$ cat src/rtl/neuron_mac_if.sv
// neuron_mac_if: handshake/data bundle between the MAC producer and neuron_mac.
//   master : drives start/bias and the pixel/weight stream (in_valid, pixel, weight)
//   slave  : neuron_mac; drives in_ready, acc_out, neuron_rdy, plane_rdy, busy
interface neuron_mac_if #(
    parameter int DATA_W = 16
);
    logic              start;
    logic [DATA_W-1:0] bias;
    logic              in_valid;
    logic              in_ready;
    logic [DATA_W-1:0] pixel;
    logic [DATA_W-1:0] weight;
    logic [DATA_W-1:0] acc_out;
    logic              neuron_rdy;
    logic              plane_rdy;
    logic              busy;

    modport master (
        output start, bias, in_valid, pixel, weight,
        input  in_ready, acc_out, neuron_rdy, plane_rdy, busy
    );

    modport slave (
        input  start, bias, in_valid, pixel, weight,
        output in_ready, acc_out, neuron_rdy, plane_rdy, busy
    );
endinterface

$ cat src/rtl/neuron_mac.sv
// neuron_mac: per-neuron multiply-accumulate stage.
//   Accepts KERNEL_LEN signed Q8.8 pixel/weight pairs per neuron, accumulates the
//   Q16.16 products in a Q24.16 accumulator, adds the plane bias, rounds half up
//   and saturates to 16 bits. Each result is presented on acc_out with a one-cycle
//   neuron_rdy strobe; after NEURONS_PER_PLANE neurons a one-cycle plane_rdy follows.
// Ports:
//   clk, rst_n : rising-edge clock, synchronous active-low reset
//   bus        : neuron_mac_if.slave (start/bias, in_valid/in_ready/pixel/weight,
//                acc_out, neuron_rdy, plane_rdy, busy)
module neuron_mac #(
    parameter int DATA_W            = 16,
    parameter int FRAC              = 8,
    parameter int ACC_W             = 40,
    parameter int KERNEL_LEN        = 9,
    parameter int NEURONS_PER_PLANE = 4
) (
    input  logic         clk,
    input  logic         rst_n,
    neuron_mac_if.slave  bus
);
    localparam int PW     = 2 * DATA_W;
    localparam int STAGES = 1;
    localparam int SC_W   = $clog2(KERNEL_LEN + 1);
    localparam int NC_W   = $clog2(NEURONS_PER_PLANE + 1);

    localparam logic signed [ACC_W-1:0] RND     = ACC_W'(1) <<< (FRAC - 1);
    localparam logic signed [ACC_W-1:0] SAT_MAX = ACC_W'((1 <<< (DATA_W - 1)) - 1);
    localparam logic signed [ACC_W-1:0] SAT_MIN = ACC_W'(-(1 <<< (DATA_W - 1)));

    typedef enum logic [2:0] {IDLE, ACC, DRAIN, EMIT, PLANE} state_t;

    typedef struct packed {
        logic signed [DATA_W-1:0] pixel;
        logic signed [DATA_W-1:0] weight;
    } pair_t;

    state_t                   state, state_nx;
    pair_t                    op;
    logic signed [PW-1:0]     prod;
    logic        [STAGES:0]   vld_pipe;   // [0]: operands held, [1]: product held
    logic signed [ACC_W-1:0]  acc;
    logic        [DATA_W-1:0] bias_q;
    logic        [SC_W-1:0]   smp_cnt;
    logic        [NC_W-1:0]   nrn_cnt;
    logic        [DATA_W-1:0] acc_out_q;
    logic                     neuron_rdy_q;

    logic                     accept;
    logic                     last_smp;
    logic                     last_nrn;
    logic signed [ACC_W-1:0]  bias_ext;
    logic signed [ACC_W-1:0]  rnd_sum;
    logic signed [ACC_W-1:0]  shifted;
    logic        [DATA_W-1:0] result;

    assign accept   = bus.in_valid && (state == ACC);
    assign last_smp = (smp_cnt == SC_W'(KERNEL_LEN - 1));
    assign last_nrn = (nrn_cnt == NC_W'(NEURONS_PER_PLANE - 1));

    // Bias is Q8.8; aligning it to the accumulator's Q.16 point.
    assign bias_ext = {{(ACC_W-DATA_W-FRAC){bias_q[DATA_W-1]}}, bias_q, {FRAC{1'b0}}};
    assign rnd_sum  = acc + bias_ext + RND;
    assign shifted  = rnd_sum >>> FRAC;

    always_comb begin
        result = shifted[DATA_W-1:0];
        if (shifted > SAT_MAX)      result = SAT_MAX[DATA_W-1:0];
        else if (shifted < SAT_MIN) result = SAT_MIN[DATA_W-1:0];
    end

    always_comb begin
        state_nx = state;
        unique case (state)
            IDLE:  if (bus.start) state_nx = ACC;
            ACC:   if (accept && last_smp) state_nx = DRAIN;
            // Leave once only the product stage is occupied; it lands in acc on
            // the same edge that moves us into EMIT.
            DRAIN: if (!vld_pipe[0]) state_nx = EMIT;
            EMIT:  state_nx = last_nrn ? PLANE : ACC;
            // First PLANE cycle carries the final neuron_rdy; plane_rdy goes in
            // the second so the two strobes never coincide.
            PLANE: if (!neuron_rdy_q) state_nx = IDLE;
            default: state_nx = IDLE;
        endcase
    end

    always_ff @(posedge clk) begin
        if (!rst_n) begin
            state        <= IDLE;
            op           <= '0;
            prod         <= '0;
            vld_pipe     <= '0;
            acc          <= '0;
            bias_q       <= '0;
            smp_cnt      <= '0;
            nrn_cnt      <= '0;
            acc_out_q    <= '0;
            neuron_rdy_q <= 1'b0;
        end else begin
            state        <= state_nx;
            vld_pipe     <= {vld_pipe[STAGES-1:0], accept};
            neuron_rdy_q <= 1'b0;

            if (accept) begin
                op.pixel  <= bus.pixel;
                op.weight <= bus.weight;
                smp_cnt   <= smp_cnt + 1'b1;
            end
            if (vld_pipe[0]) prod <= PW'(op.pixel) * PW'(op.weight);
            if (vld_pipe[1]) acc  <= acc + {{(ACC_W-PW){prod[PW-1]}}, prod};

            unique case (state)
                IDLE: if (bus.start) begin
                    bias_q  <= bus.bias;
                    acc     <= '0;
                    smp_cnt <= '0;
                    nrn_cnt <= '0;
                end
                EMIT: begin
                    acc_out_q    <= result;
                    neuron_rdy_q <= 1'b1;
                    acc          <= '0;
                    smp_cnt      <= '0;
                    nrn_cnt      <= nrn_cnt + 1'b1;
                end
                default: ;
            endcase
        end
    end

    assign bus.in_ready   = (state == ACC);
    assign bus.acc_out    = acc_out_q;
    assign bus.neuron_rdy = neuron_rdy_q;
    assign bus.plane_rdy  = (state == PLANE) && !neuron_rdy_q;
    assign bus.busy       = (state != IDLE);
endmodule
$ cat src/flat_wrapper.sv
// flat-port wrapper written by rule: the top's interface ports become plain ports
module neuron_mac_flat 
#(
    parameter int DATA_W            = 16,
    parameter int FRAC              = 8,
    parameter int ACC_W             = 40,
    parameter int KERNEL_LEN        = 9,
    parameter int NEURONS_PER_PLANE = 4
)
  (clk, rst_n, bus_start, bus_bias, bus_in_valid, bus_pixel, bus_weight, bus_in_ready, bus_acc_out, bus_neuron_rdy, bus_plane_rdy, bus_busy);
  neuron_mac_if #(.DATA_W(DATA_W)) bus_i ();
  input  logic clk;
  input  logic rst_n;
  input wire logic [$bits(bus_i.start)-1:0] bus_start;
  input wire logic [$bits(bus_i.bias)-1:0] bus_bias;
  input wire logic [$bits(bus_i.in_valid)-1:0] bus_in_valid;
  input wire logic [$bits(bus_i.pixel)-1:0] bus_pixel;
  input wire logic [$bits(bus_i.weight)-1:0] bus_weight;
  output wire logic [$bits(bus_i.in_ready)-1:0] bus_in_ready;
  output wire logic [$bits(bus_i.acc_out)-1:0] bus_acc_out;
  output wire logic [$bits(bus_i.neuron_rdy)-1:0] bus_neuron_rdy;
  output wire logic [$bits(bus_i.plane_rdy)-1:0] bus_plane_rdy;
  output wire logic [$bits(bus_i.busy)-1:0] bus_busy;
  assign bus_i.start = bus_start;
  assign bus_i.bias = bus_bias;
  assign bus_i.in_valid = bus_in_valid;
  assign bus_i.pixel = bus_pixel;
  assign bus_i.weight = bus_weight;
  assign bus_in_ready = bus_i.in_ready;
  assign bus_acc_out = bus_i.acc_out;
  assign bus_neuron_rdy = bus_i.neuron_rdy;
  assign bus_plane_rdy = bus_i.plane_rdy;
  assign bus_busy = bus_i.busy;
  neuron_mac #(.DATA_W(DATA_W), .FRAC(FRAC), .ACC_W(ACC_W), .KERNEL_LEN(KERNEL_LEN), .NEURONS_PER_PLANE(NEURONS_PER_PLANE)) u_core (.clk(clk), .rst_n(rst_n), .bus(bus_i));
endmodule
$ cat config.mk
export PLATFORM = asap7
export DESIGN_NAME = neuron_mac_flat
export DESIGN_NICKNAME = d
export VERILOG_FILES = /design/src/rtl/neuron_mac_if.sv /design/src/rtl/neuron_mac.sv /design/src/flat_wrapper.sv
export SDC_FILE = /design/constraint.sdc
export NUM_CORES = 1
export LEC_CHECK = 0
export BUFFER_PORTS_ARGS = -buffer_cell BUFx3_ASAP7_75t_R
export CAP_MARGIN = 5
export CELL_PAD_IN_SITES_DETAIL_PLACEMENT = 1
export CELL_PAD_IN_SITES_GLOBAL_PLACEMENT = 1
export CORE_MARGIN = 0.5
export CORE_UTILIZATION = 42
export CORNER = TC
export CTS_BUF_LIST = BUFx16f_ASAP7_75t_R
export DETAILED_ROUTE_END_ITERATION = 8
export PLACE_DENSITY_LB_ADDON = 0.12
export REMOVE_ABC_BUFFERS = 1
export SLEW_MARGIN = 10
export SYNTH_ARGS = -nofsm -noshare
export SYNTH_HDL_FRONTEND = slang
export SYNTH_SLANG_ARGS = --single-unit
$ cat constraint.sdc
# times in ps, capacitances in fF
create_clock -name clk -period 1140 [get_ports clk]
set_input_delay 57 -clock clk [delete_from_list [all_inputs] [get_ports clk]]
set_output_delay 57 -clock clk [all_outputs]
set_load 0.5 [all_outputs]
=== Word level (Yosys, flattened, before mapping) ===
Cells that the tools add are included.

* Bits of input ports: 52
* Word-level logic and storage cells: 56
* Output and inout bits: 20
* Flip-flop bits (word level): 149
* Memories: 0
* Memory bits (read-only): 0
* Bits in latches: 0
* RAM bits: 0

* Div/mod/pow operators: 0
* Multiply operators: 1
* Shifts and indexed selects: 0
* Add/sub/neg operators: 5
* Multiplexer cells: 17
* Bitwise gates (word level): 0
* Reduce and logical (&&, ||, !) cells: 10
* Equality and inequality tests: 10
* Order comparisons: 2

{| class="wikitable"
|+ Operators with widths
! operator !! number
|-
| $mux W40 || 2
|-
| $pmux W40 S2 || 1
|-
| $add A40 B24 Y40 || 1
|-
| $add A40 B40 Y40 || 1
|-
| $add A40 B9 Y40 const B || 1
|-
| $gt A32 B16 Y1 const B || 1
|-
| $lt A32 B16 Y1 const B || 1
|-
| $mul A16 B16 Y32 || 1
|-
| $mux W16 || 2
|-
| $mux W3 || 6
|-
| $pmux W3 S5 || 1
|-
| $eq A3 B2 Y1 const B || 3
|-
| $mux W4 || 2
|-
| $pmux W4 S2 || 1
|-
| $ne A2 B2 Y1 const B || 3
|-
| $pmux W3 S2 || 1
|-
| $add A4 B1 Y4 const B || 1
|-
| $eq A4 B4 Y1 const B || 1
|-
| $reduce_and A2 Y1 || 2
|-
| $reduce_and A4 Y1 || 1
|-
| $add A3 B1 Y3 const B || 1
|-
| $eq A3 B1 Y1 const B || 1
|-
| $eq A3 B3 Y1 const B || 1
|-
| $logic_and A1 B1 Y1 || 3
|-
| other kinds (6) || 6
|}

=== Depth between registers and ports, before layout ===
* Word-level depth: 5
* Mapped depth: 28
* Gate-level depth less buffers: 25

=== Worst setup path before layout ===
No wires, ideal clock.

* Path type: register to register
* From: register u_core.op[2] (netlist bit)
* To: register u_core.prod[28]
* Arrival time: 900.7 ps
* Slack: 219.0 ps
* Period minus slack after synthesis: 921.0 ps
* Setup time: 20.3 ps
* Data required time: 1119.7 ps
* Path buffers: 2
* Cell stages (with the launch flop): 27
* Cell sequence: DFFHQNx1 > BUFx2 > BUFx2 > NOR2x1 > FAx1 > INVx1 > XNOR2x2 > AND3x1 > NOR2x1 > FAx1 > FAx1 > INVx1 > FAx1 > FAx1 > INVx1 > FAx1 > MAJx2 > MAJx2 > OAI21x1 > AO31x2 > AO31x2 > AOI21x1 > OA22x2 > OR3x1 > OA21x2 > XNOR2x2 > AO22x1

* Longest elaborated chain between the ends: 1

{| class="wikitable"
|+ RTL lines
! item !! line !! source
|-
| start: declaration || neuron_mac.sv:38 || <nowiki>pair_t op;</nowiki>
|-
| $mul A16 B16 Y32 || neuron_mac.sv:109 || <nowiki>if (vld_pipe[0]) prod <= PW'(op.pixel) * PW'(op.weight);</nowiki>
|-
| end signal: assignment || neuron_mac.sv:109 ||
|-
| end: declaration || neuron_mac.sv:39 || <nowiki>logic signed [PW-1:0] prod;</nowiki>
|}

No other way between the ends.
A chain may end at the register's enable or synchronous reset.

=== Worst setup path in the final report ===
* From: register u_core.op[20] (netlist bit)
* To: register u_core.prod[28]

The elaborated chain is that of the path after synthesis.

==> results.sh <==
export IMPL_gp_congestion=0.565
export IMPL_ctsResizeCount=0
export IMPL_criticalPathCategory="reg2reg"
export IMPL_outcome="completed"
export IMPL_netlist_area_um2=305
export IMPL_clock_tree_buffer_depth=2
export IMPL_syn2layout_area_growth_pct=3.58
export IMPL_timing_final_hold_violations=0
export IMPL_synth_seq_cells=149
export IMPL_power_per_cell_area_nw_per_um2=2020
export IMPL_maxSlewHeadroom=0.285
export IMPL_setup_total_negative_slack_ps=0
export IMPL_timing_critical_path_required_ps=1188
export IMPL_floorplan_die_height_um=27.9
export IMPL_fp_coreArea_um2=719
export IMPL_grt_max_degree=54
export IMPL_clk_transition_reported_paths_ps=16
export IMPL_seq_area_frac_synth=0.142
export IMPL_antenna_cells=0
export IMPL_netlist_instances=2625
export IMPL_hold_fix_buffer_count_after_cts=0
export IMPL_r2r_cells=21
export IMPL_route_detailed_vias_per_inst=7.09
export IMPL_postLayoutSetupSlackWorst_ps=159
export IMPL_dr_total_vias=20100
export IMPL_pre_cts_ws_ps=164
export IMPL_fin_crit_sh=0.860
export IMPL_max_freq_mhz=1020
export IMPL_final_cell_mix="447 x INVx1_ASAP7_75t_R, 255 x NOR2x1_ASAP7_75t_R, 234 x FAx1_ASAP7_75t_R"
export IMPL_drt_wl_total_um=6360
export IMPL_routed_length_on_m2_um=2650
export IMPL_power_ir_vdd_worst_v=0.00179
export IMPL_slew_viol_final=0
export IMPL_worst_skew_pair_late_latency_ps=70
export IMPL_cts_num_sinks=149
export IMPL_postCtsSetupBuffers=0
export IMPL_initial_core_utilization=0.424
export IMPL_drt_antenna_violating_nets=0
export IMPL_drt_initial_drc_count=544
export IMPL_synthesis_yosys_warnings=1
export IMPL_power_leakage_uw=0.311
export IMPL_first_pass_iters=4
export IMPL_worstHoldPathType="in2reg"
export IMPL_grt_pass1_wl_um=10300
export IMPL_critical_path_top_cell_by_count="FAx1_ASAP7_75t_R"
export IMPL_cts_root_buf="BUFx16f_ASAP7_75t_R"
export IMPL_port_buffer_count=71
export IMPL_fp_dieW_um=27.9
export IMPL_worstHoldPathCells=2
export IMPL_timing_critical_path_fanout_max=13
export IMPL_commonest_non_fill_non_tap_cell_in_the_layout="INVx1_ASAP7_75t_R"
export IMPL_m3_wirelength_um=3340
export IMPL_postSynth_asyncResetShare=0
export IMPL_syn_avg_cell_area_um2=0.116
export IMPL_cts_tree="built"
export IMPL_postSynth_topFlopCell="DFFHQNx1_ASAP7_75t_R"
export IMPL_final_core_util=0.439
export IMPL_h_tree_depth=4
export IMPL_multiInputGateArea_um2=228
export IMPL_crit_arrival_ps=1029
export IMPL_setup_viol=0
export IMPL_routed_wl_m4_um=300
export IMPL_worstSetupStartpointType="flip-flop"
export IMPL_synth_distinct_cells=46
export IMPL_max_cap_violations=0
export IMPL_timing_clock_skew_ps=15.2
export IMPL_period_minus_slack_ps=981
export IMPL_num_rows=99
export IMPL_sum_of_net_half_perimeters_after_detailed_placement_um=5240
export IMPL_nFillCells=4665
export IMPL_critical_path_slowest_cell="FAx1_ASAP7_75t_R"
export IMPL_design_portCount=72
export IMPL_first_global_vias=20200
export IMPL_final_seq_area_um2=43.5
export IMPL_die_area_um2=781
export IMPL_wl_per_cell_um=2.24
export IMPL_critical_path_max_stage_delay_ps=113
export IMPL_endpoint_kind="flip-flop"
export IMPL_timing_critical_path_cells="NOR2x1 -> FAx1 -> INVx1 -> FAx1 -> NOR2x1 -> FAx1 -> XOR2x2 -> FAx1 -> INVx1 -> FAx1 -> MAJx2 -> MAJx2 -> OAI21x1 -> AO31x2 -> AO31x2 -> AOI21x1 -> OA22x2 -> OR3x1 -> OA21x2 -> XNOR2x2 -> AO22x1"
export IMPL_place_detailed_instances=2805
export IMPL_layout_drive_gt1_share=0.344
export IMPL_global_route_usage_over_all_layers=0.100
export IMPL_number_of_standard_cells_in_the_layout_taps_in_and_fillers_out=2837
export IMPL_rsz_0062_raised_after_global_routing="false"
export IMPL_route_detailed_drc=0
export IMPL_overflow=0
export IMPL_nNetsFinal=2862
export IMPL_worst_slew_pin_transition_ps=229
export IMPL_cts_buffers_inserted=17
==> area by class of cell <==
cell class,instances,share of cell area
Clock inverter,15,0.00799
Inverter,446,0.0618
Tap cell,248,0.0229
Timing Repair Buffer,109,0.0302
Sequential cell,149,0.138
Clock buffer,17,0.0173
Multi-Input combinational cell,1853,0.722
==> power by group <==
group	internal, uW	switching (uW)	total, uW
sequential	170	25.5	196
combinational	112	132	245
clock	111	86.2	197
==> path summary, 6_finish.rpt <==
path	start	end	slack, ps
worst max-delay path	u_core.op[20]	u_core.prod[28]	159
worst min-delay path	bus_pixel[9]	u_core.op[25]	17
worst max register to register	u_core.op[20]	u_core.prod[28]	159
worst min register to register	u_core.bus.acc_out[3]	u_core.bus.acc_out[3]	61
==> state kept, by name (all words and copies together), names as in the netlist <==
signal                 count
u_core.bus.acc_out        16
u_core.prod               32
u_core.smp_cnt             4
u_core.bias_q             16
u_core.op                 32
u_core.bus.neuron_rdy      1
u_core.nrn_cnt             3
u_core.vld_pipe            2
u_core.acc                40
u_core.state               3
==> Yosys cell counts (all sizes together), types with 5 or more instances <==
master | n | area (um^2)
FA | 234 | 47.8
MAJ | 70 | 9.20
AND3 | 80 | 7.00
OA211 | 101 | 11.8
OA31 | 5 | 1.09
AOI221 | 13 | 2.65
OA22 | 16 | 2.33
NAND2 | 147 | 12.9
OR2 | 104 | 9.10
OAI22 | 7 | 1.02
NOR2 | 256 | 22.5
AND5 | 5 | 0.583
AOI211 | 11 | 1.92
NAND3 | 10 | 1.60
AND2 | 100 | 8.75
AO21 | 85 | 7.44
OA21 | 76 | 7.76
AOI21 | 26 | 3.03
OAI21 | 45 | 5.25
INV | 446 | 19.5
XOR2 | 101 | 16.2
OR5 | 10 | 1.17
XNOR2 | 163 | 26.2
AND4 | 26 | 2.67
AO31 | 8 | 1.87
DFFHQN | 149 | 43.4
AO211 | 5 | 1.17
AO32 | 9 | 1.05
OR3 | 85 | 7.44
AO22 | 8 | 1.05
OR4 | 33 | 3.37
BUF | 177 | 13.9
==> metrics by stage <==
stage          area [um^2]  total power [uW]  hold slack [ps]
2_1_floorplan          291               407             58.9
3_3_place_gp           308               445             61.1
3_5_place_dp           308               447             61.6
4_1_cts                316               644             11.1
5_1_grt                316               662             11.6
6_report               316               638             16.8
==> layer usage <==
metal / track usage / vias to the layer above / share of wire
M2: 0.238 / 11700 / 0.42
M4: 0.0179 / 61 / 0.047
M7: 0 / - / 0
M1: - / 7761 / -
M3: 0.216 / 609 / 0.52
M6: 0 / 0 / 0
M5: 0.0130 / 0 / 0.011
==> worst max-delay path, delay by kind of cell (launching register included) <==
family | cells | cell delay (ps)
buf+inv | 2 | 45
compound gates | 7 | 169
simple gates | 3 | 118
fa+ha+maj | 7 | 434
flops | 1 | 112
xor+xnor | 2 | 73
==> cell families (layout without fill, tap and decap cells) <==
kind of cell	after synthesis	after routing	synth area share
DFF	149	149	0.142
and+or+nand+nor	858	858	0.254
AOI/OAI and AO/OA	427	427	0.169
adders and majority gates	304	304	0.187
xor gates and xnor gates	264	264	0.139
buffers and inverters	623	587	0.109
(Power assumes the default switching activity.)
